### src/rtl/bkm_iteration_ctrl.sv
// bkm_iteration_ctrl
// Sequencer for the BKM complex-arithmetic iteration loop. It accepts one
// operation at a time, pulses load to initialise the datapath, steps the
// iteration index 1..N_ITER while feeding CSD digits to the complex
// multiplier, and then holds the result until the consumer takes it.
//
// Ports:
//   clk, arst            clock, asynchronous active-high reset
//   in_valid / in_ready  operation request handshake
//   abort                synchronous cancel, returns to IDLE on next edge
//   stall                freezes the iteration while in ITER
//   sel_dx / sel_dy      digits from selection logic (00=0, 01=+1, 11=-1)
//   d_x / d_y            sanitised digits to the multiplier
//   load                 one-cycle operand load pulse
//   en                   datapath iteration register enable
//   iter                 current iteration index (shift amount)
//   out_valid/out_ready  result handshake
//   err                  sticky illegal-digit flag for the current operation
module bkm_iteration_ctrl #(
    parameter int W      = 64,
    parameter int N_ITER = 64,
    parameter int CNT_W  = 7
) (
    input  logic             clk,
    input  logic             arst,
    input  logic             in_valid,
    output logic             in_ready,
    input  logic             abort,
    input  logic             stall,
    input  logic [1:0]       sel_dx,
    input  logic [1:0]       sel_dy,
    output logic [1:0]       d_x,
    output logic [1:0]       d_y,
    output logic             load,
    output logic             en,
    output logic [CNT_W-1:0] iter,
    output logic             out_valid,
    input  logic             out_ready,
    output logic             err
);

    // Reject configurations the counter cannot represent.
    if (W < 1 || N_ITER < 2 || (64'd1 << CNT_W) <= 64'(N_ITER)) begin : g_bad_cfg
        $error("bkm_iteration_ctrl: invalid W/N_ITER/CNT_W combination");
    end

    typedef enum logic [1:0] {
        IDLE,
        LOAD,
        ITER,
        DONE
    } state_t;

    localparam logic [CNT_W-1:0] LAST_ITER = CNT_W'(N_ITER);

    state_t           state;
    state_t           state_next;
    logic [CNT_W-1:0] iter_next;
    logic             err_next;
    logic             step;
    logic             dx_bad;
    logic             dy_bad;

    // 2'b10 is not a valid CSD digit; it is replaced by zero on its own lane.
    assign dx_bad = (sel_dx == 2'b10);
    assign dy_bad = (sel_dy == 2'b10);
    assign step   = (state == ITER) && !stall;

    always_ff @(posedge clk or posedge arst) begin
        if (arst) begin
            state <= IDLE;
            iter  <= '0;
            err   <= 1'b0;
        end else begin
            state <= state_next;
            iter  <= iter_next;
            err   <= err_next;
        end
    end

    always_comb begin
        state_next = state;
        iter_next  = iter;
        err_next   = err;
        in_ready   = 1'b0;
        load       = 1'b0;
        en         = 1'b0;
        out_valid  = 1'b0;
        d_x        = 2'b00;
        d_y        = 2'b00;

        case (state)
            IDLE: begin
                // A pending abort blocks the handshake even in IDLE.
                in_ready = !abort;
                if (in_valid && !abort) begin
                    state_next = LOAD;
                    err_next   = 1'b0;
                end
            end
            LOAD: begin
                load       = 1'b1;
                iter_next  = CNT_W'(1);
                state_next = ITER;
            end
            ITER: begin
                en = step;
                if (step) begin
                    d_x = dx_bad ? 2'b00 : sel_dx;
                    d_y = dy_bad ? 2'b00 : sel_dy;
                    if (dx_bad || dy_bad) begin
                        err_next = 1'b1;
                    end
                    // The last index stays visible while the result waits.
                    if (iter == LAST_ITER) begin
                        state_next = DONE;
                    end else begin
                        iter_next = iter + CNT_W'(1);
                    end
                end
            end
            DONE: begin
                out_valid = 1'b1;
                if (out_ready) begin
                    state_next = IDLE;
                    iter_next  = '0;
                end
            end
            default: begin
                state_next = IDLE;
                iter_next  = '0;
            end
        endcase

        // Abort wins over every other input; err is deliberately kept.
        if (abort) begin
            state_next = IDLE;
            iter_next  = '0;
        end
    end

endmodule

### config.mk
export PLATFORM = asap7
export DESIGN_NAME = bkm_iteration_ctrl
export DESIGN_NICKNAME = d
export VERILOG_FILES = /design/src/rtl/bkm_iteration_ctrl.sv
export SDC_FILE = /design/constraint.sdc
export NUM_CORES = 1
export LEC_CHECK = 0
export BUFFER_PORTS_ARGS = -buffer_cell BUFx2_ASAP7_75t_R
export CAP_MARGIN = 15
export CORE_ASPECT_RATIO = 1.2
export CORE_MARGIN = 1
export CORE_UTILIZATION = 45
export CORNER = BC
export DETAILED_ROUTE_END_ITERATION = 12
export MAX_ROUTING_LAYER = M5
export PLACE_DENSITY = 0.74
export SETUP_SLACK_MARGIN = 2.0
export SLEW_MARGIN = 20
export SYNTH_ARGS = -nofsm -noshare
export SYNTH_HDL_FRONTEND = slang
export SYNTH_SLANG_ARGS = --single-unit
### constraint.sdc
# times in ps, capacitances in fF
create_clock -name clk -period 245 [get_ports clk]
set_input_delay 49 -clock clk [delete_from_list [all_inputs] [get_ports clk]]
set_output_delay 49 -clock clk [all_outputs]
set_load 1 [all_outputs]
### asap7_excerpts/config.mk
# Excerpt of asap7/config.mk
# A value set with ?= is a default, which the design's own settings replace.
export DONT_USE_CELLS          = *x1p*_ASAP7* *xp*_ASAP7*
export DONT_USE_CELLS          += SDF* ICG*
export MIN_ROUTING_LAYER       ?= M2
export MIN_CLK_ROUTING_LAYER   ?= M4
export MAX_ROUTING_LAYER       ?= M7
### asap7_excerpts/tech.lef
# Excerpt of asap7/lef/asap7_tech_1x_201209.lef
LAYER M2
  TYPE ROUTING ;
  DIRECTION HORIZONTAL ;
  WIDTH 0.018 ;
  PITCH 0.045 0.036 ;
END M2
LAYER M3
  TYPE ROUTING ;
  DIRECTION VERTICAL ;
  PITCH 0.036 ;
  WIDTH 0.018 ;
END M3
LAYER M4
  TYPE ROUTING ;
  DIRECTION HORIZONTAL ;
  PITCH 0.048 ;
  WIDTH 0.024 ;
END M4
LAYER M5
  TYPE ROUTING ;
  DIRECTION VERTICAL ;
  PITCH 0.048 ;
  WIDTH 0.024 ;
END M5
LAYER M6
  TYPE ROUTING ;
  DIRECTION HORIZONTAL ;
  PITCH 0.064 ;
  WIDTH 0.032 ;
END M6
LAYER M7
  TYPE ROUTING ;
  DIRECTION VERTICAL ;
  PITCH 0.064 ;
  WIDTH 0.032 ;
  TYPE ROUTING ;
  DIRECTION VERTICAL ;
END M7
# Excerpt of asap7/lef/asap7sc7p5t_28_R_1x_220121a.lef
SITE asap7sc7p5t
  CLASS CORE ;
  SIZE 0.054 BY 0.270 ;
END asap7sc7p5t
### asap7_excerpts/setRC.tcl
# Excerpt of asap7/setRC.tcl
# kohm/um and fF/um, for estimates until the routed wires are extracted.
set_layer_rc -layer M2 -resistance 4.62311E-02 -capacitance 1.84542E-01
set_layer_rc -layer M3 -resistance 3.63251E-02 -capacitance 1.53955E-01
set_layer_rc -layer M4 -resistance 2.03083E-02 -capacitance 1.89434E-01
set_layer_rc -layer M5 -resistance 1.93005E-02 -capacitance 1.71593E-01
set_layer_rc -layer M6 -resistance 1.18619E-02 -capacitance 1.76146E-01
set_layer_rc -layer M7 -resistance 1.25311E-02 -capacitance 1.47030E-01
set_wire_rc -signal -resistance 3.23151E-02 -capacitance 1.73323E-01
set_wire_rc -clock -resistance 5.13971E-02 -capacitance 1.44549E-01
### asap7_excerpts/cells.lib
/* Parts of the Liberty data used for synthesis and timing (excerpt, values as in the source). It
   holds, for a selection of cell families, the type with the most total area after synthesis of the
   first run. It also covers part of the worst setup path after synthesis of the first run. Delay
   tables are given for some arcs of that path, cut to the rows and columns near its slews and
   loads. Where several tables fit an arc's edges, the slowest sets its delay; tables that set no
   delay on this path are left out. Units and nominal conditions, the same in each file, are given
   once. Other cells, attributes and tables are omitted. */
/* asap7/lib/NLDM/asap7sc7p5t_AO_RVT_FF_nldm_211120.lib.gz */
library (asap7sc7p5t_AO_RVT_FF_nldm_211120) {
  delay_model : table_lookup;
  capacitive_load_unit (1,ff);
  leakage_power_unit : "1pW";
  time_unit : "1ps";
  voltage_unit : "1V";
  nom_temperature : 0;
  nom_voltage : 0.77;
  operating_conditions (PVT_0P77V_0C) {
    process : 1;
    temperature : 0;
    voltage : 0.77;
  }
  lu_table_template (delay_template_7x7_x1) {
    variable_1 : input_net_transition;
    variable_2 : total_output_net_capacitance;
  }
  cell (AO21x1_ASAP7_75t_R) {
    area : 0.08748;
    leakage_power () {
      value : 82.0151;
    }
    pin (Y) {
      direction : output;
      function : "(A1 * A2) + (B)";
    }
    pin (A1) {
      direction : input;
      capacitance : 0.620008;
      rise_capacitance : 0.620008;
      fall_capacitance : 0.611597;
    }
    pin (A2) {
      direction : input;
      capacitance : 0.634173;
      rise_capacitance : 0.634173;
      fall_capacitance : 0.634001;
    }
    pin (B) {
      direction : input;
      capacitance : 0.634463;
      rise_capacitance : 0.626818;
      fall_capacitance : 0.634463;
    }
  }
  cell (AO221x2_ASAP7_75t_R) {
    area : 0.16038;
    pin (Y) {
      direction : output;
      function : "(A1 * A2) + (B1 * B2) + (C)";
      timing () {
        related_pin : "A2";
        timing_sense : positive_unate;
        timing_type : combinational;
        when : "(A1 * !B1 * !B2 * !C)";
        cell_rise (delay_template_7x7_x1) {
          index_1 ("20, 40, 80");
          index_2 ("1.44, 2.88, 5.76");
          values ( \
            "26.6359, 29.5339, 34.3122", \
            "30.2291, 33.1518, 37.9438", \
            "36.05, 39.053, 43.9541" \
          );
        }
      }
    }
    pin (A1) {
      direction : input;
      capacitance : 0.523944;
      rise_capacitance : 0.516695;
      fall_capacitance : 0.523944;
    }
    pin (A2) {
      direction : input;
      capacitance : 0.489429;
      rise_capacitance : 0.487333;
      fall_capacitance : 0.489429;
    }
    pin (B1) {
      direction : input;
      capacitance : 0.570629;
      rise_capacitance : 0.570541;
      fall_capacitance : 0.570629;
    }
    pin (B2) {
      direction : input;
      capacitance : 0.537131;
      rise_capacitance : 0.537131;
      fall_capacitance : 0.532441;
    }
    pin (C) {
      direction : input;
      capacitance : 0.533998;
      rise_capacitance : 0.526702;
      fall_capacitance : 0.533998;
    }
  }
  cell (AOI21x1_ASAP7_75t_R) {
    area : 0.11664;
    pin (Y) {
      direction : output;
      function : "(!A1 * !B) + (!A2 * !B)";
      timing () {
        related_pin : "A2";
        timing_sense : negative_unate;
        timing_type : combinational;
        cell_rise (delay_template_7x7_x1) {
          index_1 ("5, 10, 20, 40");
          index_2 ("1.44, 2.88, 5.76, 11.52");
          values ( \
            "9.43794, 13.1391, 20.4504, 35.0378", \
            "10.6628, 14.3608, 21.6687, 36.3202", \
            "12.7651, 16.7629, 24.143, 38.7732", \
            "15.8286, 20.4805, 28.7235, 43.594" \
          );
        }
      }
    }
    pin (A1) {
      direction : input;
      capacitance : 1.23979;
      rise_capacitance : 1.22328;
      fall_capacitance : 1.23979;
    }
    pin (A2) {
      direction : input;
      capacitance : 1.08977;
      rise_capacitance : 1.08884;
      fall_capacitance : 1.08977;
    }
    pin (B) {
      direction : input;
      capacitance : 1.24162;
      rise_capacitance : 1.24162;
      fall_capacitance : 1.23913;
    }
  }
}
/* asap7/lib/NLDM/asap7sc7p5t_INVBUF_RVT_FF_nldm_220122.lib.gz */
library (asap7sc7p5t_INVBUF_RVT_FF_nldm_211120) {
  cell (INVx1_ASAP7_75t_R) {
    area : 0.04374;
    leakage_power () {
      value : 32.6162;
    }
    pin (Y) {
      direction : output;
      function : "!A";
    }
    pin (A) {
      direction : input;
      capacitance : 0.683716;
      rise_capacitance : 0.683678;
      fall_capacitance : 0.683716;
    }
  }
}
/* asap7/lib/NLDM/asap7sc7p5t_OA_RVT_FF_nldm_211120.lib.gz */
library (asap7sc7p5t_OA_RVT_FF_nldm_211120) {
  lu_table_template (delay_template_7x7_x1) {
    variable_1 : input_net_transition;
    variable_2 : total_output_net_capacitance;
  }
  cell (OAI21x1_ASAP7_75t_R) {
    area : 0.11664;
    pin (Y) {
      direction : output;
      function : "(!A1 * !A2) + (!B)";
      timing () {
        related_pin : "A2";
        timing_sense : negative_unate;
        timing_type : combinational;
        cell_fall (delay_template_7x7_x1) {
          index_1 ("5, 10, 20, 40");
          index_2 ("1.44, 2.88, 5.76");
          values ( \
            "7.62529, 10.5357, 16.291", \
            "8.62288, 11.5487, 17.3292", \
            "10.1542, 13.3661, 19.3591", \
            "12.3779, 16.1787, 22.8269" \
          );
        }
      }
    }
    pin (A1) {
      direction : input;
      capacitance : 1.23921;
      rise_capacitance : 1.23921;
      fall_capacitance : 1.22492;
    }
    pin (A2) {
      direction : input;
      capacitance : 1.07892;
      rise_capacitance : 1.07761;
      fall_capacitance : 1.07892;
    }
    pin (B) {
      direction : input;
      capacitance : 1.37889;
      rise_capacitance : 1.37827;
      fall_capacitance : 1.37889;
    }
  }
}
/* asap7/lib/NLDM/asap7sc7p5t_SIMPLE_RVT_FF_nldm_211120.lib.gz */
library (asap7sc7p5t_SIMPLE_RVT_FF_nldm_250407) {
  lu_table_template (delay_template_7x7) {
    variable_1 : input_net_transition;
    variable_2 : total_output_net_capacitance;
  }
  cell (AND2x2_ASAP7_75t_R) {
    area : 0.08748;
    cell_leakage_power : 91.3895;
    leakage_power () {
      value : 91.3895;
    }
    pin (Y) {
      direction : output;
      function : "(A * B)";
    }
    pin (A) {
      direction : input;
      capacitance : 0.565527;
      rise_capacitance : 0.565527;
      fall_capacitance : 0.554236;
    }
    pin (B) {
      direction : input;
      capacitance : 0.577011;
      rise_capacitance : 0.576139;
      fall_capacitance : 0.577011;
    }
  }
  cell (AND3x1_ASAP7_75t_R) {
    area : 0.08748;
    pin (Y) {
      direction : output;
      function : "(A * B * C)";
      timing () {
        related_pin : "A";
        timing_sense : positive_unate;
        timing_type : combinational;
        cell_rise (delay_template_7x7) {
          index_1 ("10, 20, 40");
          index_2 ("0.72, 1.44");
          values ( \
            "17.3127, 19.9042", \
            "19.8466, 22.4517", \
            "23.2598, 25.891" \
          );
        }
      }
    }
    pin (A) {
      direction : input;
      capacitance : 0.653322;
      rise_capacitance : 0.652422;
      fall_capacitance : 0.653322;
    }
    pin (B) {
      direction : input;
      capacitance : 0.612447;
      rise_capacitance : 0.612447;
      fall_capacitance : 0.601276;
    }
    pin (C) {
      direction : input;
      capacitance : 0.645417;
      rise_capacitance : 0.645417;
      fall_capacitance : 0.633478;
    }
  }
  cell (AND5x1_ASAP7_75t_R) {
    area : 0.11664;
    pin (Y) {
      direction : output;
      function : "(A * B * C * D * E)";
      timing () {
        related_pin : "E";
        timing_sense : positive_unate;
        timing_type : combinational;
        cell_rise (delay_template_7x7) {
          index_1 ("5, 10, 20");
          index_2 ("5.76, 11.52");
          values ( \
            "43.2578, 59.1709", \
            "43.8972, 59.8088", \
            "44.9093, 60.8201" \
          );
        }
      }
    }
    pin (A) {
      direction : input;
      capacitance : 0.565781;
      rise_capacitance : 0.563914;
      fall_capacitance : 0.565781;
    }
    pin (B) {
      direction : input;
      capacitance : 0.521039;
      rise_capacitance : 0.521039;
      fall_capacitance : 0.510908;
    }
    pin (C) {
      direction : input;
      capacitance : 0.519626;
      rise_capacitance : 0.519626;
      fall_capacitance : 0.508592;
    }
    pin (D) {
      direction : input;
      capacitance : 0.519304;
      rise_capacitance : 0.519304;
      fall_capacitance : 0.507665;
    }
    pin (E) {
      direction : input;
      capacitance : 0.560405;
      rise_capacitance : 0.560405;
      fall_capacitance : 0.547897;
    }
  }
}
/* asap7/lib/NLDM/asap7sc7p5t_SEQ_RVT_FF_nldm_220123.lib */
library (asap7sc7p5t_SEQ_RVT_FF_nldm_220123) {
  lu_table_template (delay_template_7x7) {
    variable_1 : input_net_transition;
    variable_2 : total_output_net_capacitance;
  }
  cell (DFFASRHQNx1_ASAP7_75t_R) {
    area : 0.37908;
    leakage_power () {
      value : 190.671;
    }
    pin (QN) {
      direction : output;
      function : "IQN";
      timing () {
        related_pin : "CLK";
        timing_sense : non_unate;
        timing_type : rising_edge;
        cell_rise (delay_template_7x7) {
          index_1 ("5, 10");
          index_2 ("2.88, 5.76");
          values ( \
            "46.3054, 55.9834", \
            "47.8334, 57.5094" \
          );
        }
      }
    }
    pin (CLK) {
      direction : input;
      capacitance : 0.503152;
      rise_capacitance : 0.503152;
      fall_capacitance : 0.502958;
    }
    pin (D) {
      direction : input;
      capacitance : 0.623429;
      rise_capacitance : 0.623429;
      fall_capacitance : 0.620511;
    }
    pin (RESETN) {
      direction : input;
      capacitance : 0.802909;
      rise_capacitance : 0.802909;
      fall_capacitance : 0.800303;
    }
    pin (SETN) {
      direction : input;
      capacitance : 1.16446;
      rise_capacitance : 1.16211;
      fall_capacitance : 1.16446;
    }
    ff (IQN,IQNN) {
      clear : "!SETN";
      clocked_on : "CLK";
      next_state : "!D";
      preset : "!RESETN";
    }
  }
}
==> Use of the excerpt's cells after synthesis of the first run <==
{ "synth_cells_by_type": {"columns": ["cell", "count", "total_area_um2"], "rows": [
  ["DFFASRHQNx1", 10, 3.791],
  ["AO21x1", 7, 0.612],
  ["INVx1", 14, 0.612],
  ["AOI21x1", 5, 0.583],
  ["AND2x2", 6, 0.525],
  ["AND3x1", 6, 0.525],
  ["OAI21x1", 3, 0.350],
  ["AO221x2", 1, 0.160],
  ["AND5x1", 1, 0.117],
  ["other types (18)", 29, 3.003],
  ["all cells", 82, 10.279]
]} }

==> Worst setup path after synthesis of the first run, arc by arc <==
Ideal clock, no wire load.
{ "synth_path_start": {"kind": "register to register", "launch_clk_at_ps": 0.0} }
{ "synth_arcs": {"columns": ["cell", "arc", "edges", "in_slew_ps", "load_fF", "arc_delay_ps", "out_arrival_ps"], "rows": [
  ["DFFASRHQNx1", "CLK to QN", "rise to rise", 0.0, 4.33, 49.7, 49.7],
  ["AND3x1", "A to Y", "rise to rise", 35.7, 0.56, 21.9, 71.6],
  ["AND5x1", "E to Y", "rise to rise", 8.8, 1.68, 32.5, 104.1],
  ["OAI21x1", "A2 to Y", "rise to fall", 18.1, 1.69, 10.4, 114.5],
  ["AOI21x1", "A2 to Y", "fall to rise", 14.0, 4.72, 20.0, 134.5],
  ["AO221x2", "A2 to Y", "rise to rise", 32.7, 0.62, 27.3, 161.8]
]} }
{ "synth_capture": {"arrival_time_ps": 161.8, "required_ps": 230.2, "path_slack_ps": 68.4} }

==> results of run 1 <==
## placed cells by master (no fill, tap or decap), drive strengths merged
| master | Yosys | routed |
|---|---|---|
| NAND2 | 3 | 3 |
| AO21 | 7 | 7 |
| AO221 | 2 | 2 |
| AND3 | 6 | 6 |
| OA22 | 1 | 1 |
| NOR2 | 3 | 3 |
| DFFASRHQN | 10 | 10 |
| OR3 | 4 | 4 |
| INV | 15 | 15 |
| AND2 | 6 | 6 |
| AND4 | 1 | 1 |
| AOI21 | 5 | 5 |
| TIEHI | 1 | 10 |
| BUF | 4 | 29 |
| OAI21 | 3 | 3 |
| OR2 | 2 | 2 |
| OR4 | 1 | 1 |
| AO22 | 1 | 1 |
| NOR3 | 1 | 1 |
| OA21 | 5 | 5 |
| AND5 | 1 | 1 |
## per-stage QoR
| stage | hold WS, ps | instance area, sq um | cells | worst slack, ps | utilization, % |
|---|---|---|---|---|---|
| 3_5_place_dp | 46.0 | 13.2 | 151 | 52.1 | 59.7 |
| 6_report | 26.2 | 13.5 | 154 | 28.7 | 60.7 |
| 4_1_cts | 25.9 | 13.5 | 154 | 27.9 | 60.7 |
| 3_3_place_gp | 46.2 | 13.2 | 151 | 54.2 | 59.7 |
| 2_1_floorplan | 44.2 | 10.7 | 91 | 68.4 | - |
| 5_1_grt | 25.0 | 13.5 | 154 | 22.3 | 60.7 |
## cell families after synthesis
kind of cell / Yosys count / synth area share (%)
AND/OR/NAND/NOR: 28 / 26.1
flip-flops: 10 / 36.9
buffers and inverters: 19 / 10.9
other: 1 / 0.426
AO/OA/AOI/OAI: 24 / 25.7
## routing by layer
metal	share of wire [%]	global-route usage (%)	routed length, microns	up-vias
M4	6.0	1.79	12	13
M6	0	-	0	0
M5	4.0	2.67	8	0
M1	-	-	-	332
M7	0	-	0	-
M3	50	11.7	100	42
M2	39	10.9	77	438
## registers in the layout (all words and copies together) (netlist names)
| register | flops |
|---|---|
| err | 1 |
| iter | 7 |
| state | 2 |
## final timing paths
path / slack (ps) / end
max in group asynchronous: 201 / state[1]$_DFFE_PP0P_
hold / removal: 26 / err$_DFFE_PP0P_
setup / recovery: 29 / d_y[1]
min in group asynchronous: 31 / iter[4]$_DFFE_PP0P_
setup reg to reg: 50 / iter[4]$_DFFE_PP0P_
hold reg to reg: 46 / err$_DFFE_PP0P_
## final cells by class
type                            count  area [sq um]
Clock buffer                        3         0.219
Multi-Input combinational cell     52          5.32
Tap cell                           38          1.11
Tie cell                           10         0.437
Timing Repair Buffer               26          1.91
Fill cell                         137          8.70
Inverter                           15         0.671
Sequential cell                    10          3.79
## power groups by stage
stage / Sequential (mW) / Combinational [mW] / Clock [mW]
after floorplan: 0.0584 / 0.0518 / 0
after global placement: 0.0624 / 0.0625 / 0
after detailed placement: 0.0627 / 0.0629 / 0
after CTS: 0.0617 / 0.0631 / 0.0363
after global routing: 0.0625 / 0.0657 / 0.0386
final: 0.0617 / 0.0627 / 0.0354
==> key figures, run 1 <==
Hold path
  • Hold depth: 2
  • Hold path startpoint: in_valid
  • Worst min-delay path category: input port to flip-flop

Clock network
  • Post-CTS Hold Buffers: 0
  • Postcts setup bufs: 0
  • Clk sinks: 10
  • Total CTS buffers: 3
  • CTS tree: built
  • H-tree levels: 1
  • Root buffer cell: BUFx2
  • Clock latency on the worst-skew pair: 28 ps
  • Clock-pin transition on the worst setup and hold timing paths: 13 ps
  • CTS resizes: 0
  • Clock tree buffer depth: 2

Pwr
  • Switching Fraction: 39.0%
  • Final Total Pwr: 0.160 mW
  • Comb pwr share: 39.3%
  • Int Power: 0.0974 mW
  • P_sw: 0.0624 mW
  • Clk pwr share: 22.2%
  • Cell Pwr Density: 11,900 mW/mm^2
  • Worst VDD drop: 0.00333 V
  • Sequential Power Share: 38.6%
  • Lkg Pwr: 6.65 nW

Global routing
  • Grt ovf: 0
  • Number of global-route vias before repair: 802
  • First-pass GRT wire length: 322 microns
  • Total track usage: 7.22%
  • Largest net degree at the start of global routing: 11

Critical path
  • Critical Path Start Type: flip-flop
  • Kind of cell adding the most delay to the critical path: flip-flops
  • Worst setup startpoint: state[0]$_DFFE_PP0P_
  • Crit-path cells: AND3x1 > AND3x1 > BUFx2
  • Buf+Inv Stages, Crit Path: 1
  • R2R cell count: 5
  • Crit path max-delay cell type: DFFASRHQNx1
  • Crit path kind: flip-flop to output pin
  • Crit end category: output pin
  • CP peak stage delay: 66 ps
  • CP dominant cell by count: AND3x1
  • Reg2reg start: iter[1]$_DFFE_PP0P_
  • Critical path required time: 196 ps
  • Critical Path AT: 167 ps
  • Crit. path cell count: 3
  • Worst-path maximum fanout: 10

Detailed routing
  • Vias: 825
  • Initial DRC count: 8
  • Mean number of vias per cell: 5.36
  • Drt drc: 0
  • First-pass DRT Iterations: 4
  • Total Wirelength: 200 microns
  • Average wire per standard cell: 1.30 microns
  • Antenna-violating nets left: 0

Synth
  • Area leader, netlist: DFFASRHQNx1
  • Most frequent cell after synthesis: INVx1
  • Top post-synthesis cells by count: 14 x INVx1, 10 x DFFASRHQNx1, 7 x AO21x1
  • Seq cells post-synth: 10
  • Synth Instances: 82
  • Synth Cell Area: 10.3 sq um
  • Register area share after synthesis: 36.9%
  • Netlist cell types: 27
  • Main synth FF type: DFFASRHQNx1
  • Post-synth top area share: 36.9%
  • Asr flop ratio synth: 100%
  • Average instance area after synthesis: 0.125 sq um
  • Synth top area cells: DFFASRHQNx1 37%, AO21x1 6.0%, INVx1 6.0%
  • Yosys warns: 1

Die
  • # IOs: 26
  • Starting Density: 46.4%
  • Die width: 6.36 microns
  • FP Rows: 19
  • DIE HEIGHT: 7.23 microns
  • Die area: 46.0 sq um
  • Core area: 22.2 sq um

Timing
  • Slew Viols, Final: 0
  • Peak Freq: 4620 MHz
  • Crit share post-route: 88.3%
  • RSZ-0062 raised after global routing: no
  • Least-Margin Pin Slew: 63.2 ps
  • Slew margin rel.: 80.3%
  • TNS Setup: 0 ps
  • Post-route minimum period: 216 ps
  • Clk_skew: 1.73 ps
  • Final hold vios: 0
  • Final setup fails: 0

Placed design
  • HPWL after DPL: 169 microns
  • Port-buffer cells: 25
  • Routability Congestion: 0.543

Cells and area
  • Share of layout cells above drive strength 1: 39.7%
  • Area added between synthesis and finish: 30.9%
  • Layout Nets: 128
  • ANT cells: 0

Flow run
  • Max Cap Violations: 0

Run status
  • Status: finished, final reports clean
No activity file was read; power rests on OpenSTA's default activity.
==> inputs of run 2 (changes only) <==
Settings changed: ABC_AREA set to 1, CORE_ASPECT_RATIO 1.2 to not set, CORE_UTILIZATION 45 to 53, PLACE_DENSITY 0.74 to 0.82.
==> run 2 against run 1 <==
Power increased by 76%. Fmax decreased by 2.4%. Wire length increased by 13%. Critical path type unchanged. Largest power group unchanged.
==> key figures, run 2 <==
Run status
  • Status: finished, final reports clean

Detailed routing
  • First-pass DRT Iterations: 2
  • Initial DRC count: 17
  • Vias: 940
  • Total Wirelength: 226 microns
  • Drt drc: 0
  • Average wire per standard cell: 1.33 microns
  • Antenna-violating nets left: 0
  • Wl on M2: 97 microns
  • Wire length on M3: 102 microns
  • Mean number of vias per cell: 5.53
  • M4 wire length: 16 microns

Timing
  • Clk_skew: 1.92 ps
  • Slew margin rel.: 76.4%
  • Final setup fails: 0
  • Crit share post-route: 90.5%
  • TNS Setup: 0 ps
  • Peak Freq: 4510 MHz
  • Setup slack after layout: 23.4 ps
  • Slew Viols, Final: 0
  • Post-route minimum period: 222 ps
  • Least-Margin Pin Slew: 75.5 ps
  • Final hold vios: 0
  • RSZ-0062 raised after global routing: no

Synth
  • Yosys warns: 1
  • Main synth FF type: DFFASRHQNx1
  • Register area share after synthesis: 30.3%
  • Netlist cell types: 24
  • Most frequent cell after synthesis: INVx1
  • Top post-synthesis cells by count: 20 x INVx1, 15 x OAI21x1, 11 x NAND2x1
  • Synth top area cells: DFFASRHQNx1 30%, OAI21x1 14%, NAND2x1 7.7%
  • Synth Instances: 102
  • Asr flop ratio synth: 100%
  • Seq cells post-synth: 10
  • Average instance area after synthesis: 0.123 sq um
  • Synth Cell Area: 12.5 sq um
  • Area leader, netlist: DFFASRHQNx1
  • Post-synth top area share: 30.3%

Critical path
  • Critical Path Start Type: flip-flop
  • Worst-path maximum fanout: 7
  • CP dominant cell by count: AND3x1
  • Crit end category: output pin
  • Crit path max-delay cell type: DFFASRHQNx1
  • Critical path required time: 196 ps
  • CP peak stage delay: 71 ps
  • Crit path kind: flip-flop to output pin
  • Crit-path cells: AND3x1 > AND3x1 > BUFx2
  • Critical Path AT: 173 ps

Cells and area
  • Final core area utilization: 70.6%
  • ANT cells: 0
  • Non-filler cells in the finished layout: 170
  • Largest register by flop count: iter
  • Most common cell after layout, fill and taps aside: BUFx2
  • Largest register FFs: 7
  • Share of layout cells above drive strength 1: 33.1%
  • Layout Nets: 148
  • Largest regs: iter x7, state x2, err x1
  • Most frequent cells in the layout: 28 x BUFx2, 20 x INVx1, 15 x OAI21x1, 11 x NAND2x1
  • Area added between synthesis and finish: 24.6%
  • Filler cell count in the final layout: 122

Pwr
  • Lkg Pwr: 7.69 nW
  • Sequential Power Share: 30.5%
  • Switching Fraction: 49.9%
  • Worst VDD drop: 0.00724 V
  • Cell Pwr Density: 18,100 mW/mm^2
  • P_sw: 0.141 mW
  • Comb pwr share: 56.8%
  • Int Power: 0.141 mW
  • Clk pwr share: 12.7%

Die
  • Die area: 47.0 sq um
  • DIE HEIGHT: 6.86 microns
  • Starting Density: 56.6%
  • Die width: 6.86 microns
  • Core area: 22.1 sq um
  • # IOs: 26
  • FP Rows: 17

Global routing
  • Grt ovf: 0
  • Total track usage: 8.23%
  • Number of global-route vias before repair: 873
  • First-pass GRT wire length: 389 microns
  • Largest net degree at the start of global routing: 11

Placed design
  • Routability Congestion: 0.520
  • HPWL after DPL: 193 microns
  • Pre-CTS setup slack: 48.8 ps
  • Dpl cells: 167
  • Port-buffer cells: 25

Clock network
  • Total CTS buffers: 3
  • H-tree levels: 1
  • Clk sinks: 10
  • Postcts setup bufs: 0
  • CTS tree: built
  • Post-CTS Hold Buffers: 0
  • Clock tree buffer depth: 2
  • Root buffer cell: BUFx2
  • Clock-pin transition on the worst setup and hold timing paths: 14 ps
  • CTS resizes: 0
  • Clock latency on the worst-skew pair: 29 ps

Flow run
  • Max Cap Violations: 0

Hold path
  • Worst min-delay path category: input port to flip-flop
## run 2: changes by cell type in the layout (fill, tap and decap cells not counted), sizes merged, moves of 5 or more
cell	delta
OAI21	+12
NOR2	+10
NAND2	+9
INV	+7
AO21	-5
## run 2: cell type report
cell class	instances	area (sq um)	share of cell area [%]
Tie cell	10	0.437	2.81
Tap cell	34	0.991	6.37
Sequential cell	10	3.79	24.3
Inverter	22	1.06	6.84
Timing Repair Buffer	26	1.91	12.3
Clock buffer	3	0.219	1.40
Multi-Input combinational cell	65	7.16	46.0
## run 2: logic make-up after synthesis
kind of cell / after synthesis / synth area share, %
flip-flops: 10 / 30.3
AND/OR/NAND/NOR: 37 / 30.1
buffers and inverters: 26 / 12.0
AO/OA/AOI/OAI: 25 / 23.3
other: 1 / 0.350
XOR/XNOR: 3 / 3.85
## run 2: stage by stage
| stage | hold WS (ps) | power [mW] | instance area [sq um] |
|---|---|---|---|
| after floorplan | 37.1 | 0.227 | 12.9 |
| after global placement | 38.4 | 0.246 | 15.4 |
| after detailed placement | 39.9 | 0.247 | 15.4 |
| after CTS | 26.7 | 0.284 | 15.6 |
| after global routing | 26.5 | 0.294 | 15.6 |
| final | 27.1 | 0.282 | 15.6 |
## run 2: critical path, delay by kind of cell (launching register included)
family,cells,cell delay [ps]
buf+inv,1,14
simple gates,2,57
flops,1,71
## run 2: final timing paths
path	start	to	slack (ps)	cells past startpoint
setup / recovery	state[0]$_DFFE_PP0P_	d_y[1]	23	3
hold / removal	in_valid	err$_DFFE_PP0P_	27	2
setup reg to reg	state[0]$_DFFE_PP0P_	iter[6]$_DFFE_PP0P_	44	6
hold reg to reg	err$_DFFE_PP0P_	err$_DFFE_PP0P_	40	1
max in group asynchronous	arst	iter[4]$_DFFE_PP0P_	201	2
min in group asynchronous	arst	state[0]$_DFFE_PP0P_	32	2
## run 2: layer usage
layer,share of wire [%],global-route usage [%]
M3,45,11.2
M2,43,15.6
M4,7.1,1.29
M5,4.4,3.15
M6,0,-
M7,0,-
## run 2: power by group through the flow
stage	Sequential [mW]	Combinational (mW)	Clock [mW]
floorplan	0.0695	0.158	0
global placement	0.0860	0.160	0
detailed placement	0.0869	0.160	0
CTS	0.0858	0.161	0.0367
global route	0.0869	0.168	0.0389
finish	0.0859	0.160	0.0359
==> inputs of run 3 (changes only) <==
Settings changed: BUFFER_PORTS_ARGS -buffer_cell BUFx2_ASAP7_75t_R to -buffer_cell BUFx3_ASAP7_75t_R.
==> run 3 against run 2 <==
Final cell count is the same. Fmax shrank 0.56%. Hold slack lost 2.1 ps. Clock-buffer cell count is the same. Power grew 3.0%. Die area is the same. Sequential cell count is the same. Critical path type unchanged. Combinational power grew 5%. Worst setup slack lost 1.2 ps. Core utilization grew 1.7 points. Register-to-register slack is essentially flat. Wire length grew 6.2%.
==> key figures, run 3 (synthesis gave the netlist of run 2 again) <==
Clock network
  • Root buffer cell: BUFx2
  • Clock tree buffer depth: 2
  • CTS resizes: 0
  • Clk sinks: 10
  • Clock-pin transition on the worst setup and hold timing paths: 14 ps
  • Total CTS buffers: 3
  • H-tree levels: 1
  • CTS tree: built
  • Postcts setup bufs: 0
  • Clock latency on the worst-skew pair: 29 ps
  • Post-CTS Hold Buffers: 0

Cells and area
  • ANT cells: 0
  • Largest register by flop count: iter
  • Non-filler cells in the finished layout: 170
  • Most common cell after layout, fill and taps aside: BUFx3
  • Largest register FFs: 7
  • Most frequent cells in the layout: 26 x BUFx3, 20 x INVx1, 15 x OAI21x1, 11 x NAND2x1
  • Share of layout cells above drive strength 1: 33.1%
  • Area added between synthesis and finish: 27.5%
  • Layout Nets: 148
  • Largest regs: iter x7, state x2, err x1

Timing
  • TNS Setup: 0 ps
  • Crit share post-route: 91.0%
  • RSZ-0062 raised after global routing: no
  • Post-route minimum period: 223 ps
  • Slew margin rel.: 76.2%
  • Clk_skew: 1.61 ps
  • Slew Viols, Final: 0
  • Final hold vios: 0
  • Peak Freq: 4490 MHz
  • Least-Margin Pin Slew: 76.2 ps
  • Final setup fails: 0

Die
  • DIE HEIGHT: 6.86 microns
  • Starting Density: 56.6%
  • Die area: 47.0 sq um
  • FP Rows: 17
  • Die width: 6.86 microns
  • # IOs: 26
  • Core area: 22.1 sq um

Critical path
  • Crit end category: output pin
  • Critical path required time: 196 ps
  • Critical Path AT: 174 ps
  • Worst-path maximum fanout: 7
  • Critical Path Start Type: flip-flop
  • Crit path kind: flip-flop to output pin

Pwr
  • Lkg Pwr: 8.37 nW
  • Worst VDD drop: 0.00873 V
  • Cell Pwr Density: 18,200 mW/mm^2

Run status
  • Status: finished, final reports clean

Detailed routing
  • Antenna-violating nets left: 0
  • Vias: 942
  • Average wire per standard cell: 1.41 microns
  • Initial DRC count: 17
  • First-pass DRT Iterations: 2
  • Total Wirelength: 240 microns
  • Drt drc: 0
  • Mean number of vias per cell: 5.54

Global routing
  • Grt ovf: 0
  • Total track usage: 8.80%
  • Largest net degree at the start of global routing: 11
  • Number of global-route vias before repair: 921
  • First-pass GRT wire length: 416 microns

Placed design
  • Routability Congestion: 0.516
  • Dpl cells: 167
  • HPWL after DPL: 205 microns
  • Port-buffer cells: 25

Flow run
  • Max Cap Violations: 0

Hold path
  • Worst min-delay path category: input port to flip-flop
-- run 3: final cells by class --
cell class	count	area (sq um)
tie cells	10	0.437
inverters	22	1.06
clock buffers	3	0.219
well taps	34	0.991
repair buffers	26	2.27
fillers	119	6.12
multi-input cells	65	7.16
flip-flops and latches	10	3.79
-- run 3: path summary, 6_finish.rpt --
path / from / to / slack, ps / depth (start not counted)
min in group asynchronous: arst / state[0]$_DFFE_PP0P_ / 31 / 2
max reg2reg: state[0]$_DFFE_PP0P_ / iter[6]$_DFFE_PP0P_ / 44 / 6
max in group asynchronous: arst / iter[5]$_DFFE_PP0P_ / 201 / 2
min reg2reg: err$_DFFE_PP0P_ / err$_DFFE_PP0P_ / 39 / 1
min: in_valid / err$_DFFE_PP0P_ / 25 / 2
max: state[0]$_DFFE_PP0P_ / d_y[1] / 22 / 3
-- run 3: report_power, final --
part | switching [mW] | total, mW | leakage, nW | internal [mW]
Combinational | 0.0969 | 0.168 | 7.20 | 0.0713
Clock | 0.0199 | 0.0363 | 0.130 | 0.0165
Sequential | 0.0248 | 0.0857 | 1.04 | 0.0609
Total | 0.142 | 0.290 | 8.37 | 0.149
-- run 3: routing by layer --
layer / up-vias / wire length [microns] / GRT usage (%)
M1: 375 / - / -
M2: 487 / 95 / 16.4
M3: 60 / 108 / 12.2
M4: 20 / 24 / 1.89
M5: 0 / 12 / 2.89
M6: 0 / 0 / -
M7: - / 0 / -
-- run 3: critical path, cell delays in order, from the launching register on --
cell	delay, ps
DFFASRHQNx1	72
AND3x1	36
AND3x1	23
BUFx3	13
-- run 3: through the flow --
step,area [sq um],hold slack [ps],utilization [%],worst slack (ps),power [mW]
global route,15.9,24.4,72.2,17.9,0.300
CTS,15.9,25.1,72.2,21.5,0.292
global placement,15.7,38.3,71.2,52.8,0.254
detailed placement,15.7,39.0,71.2,48.0,0.256
floorplan,12.9,37.1,-,65.4,0.227
finish,15.9,25.0,72.2,22.1,0.290
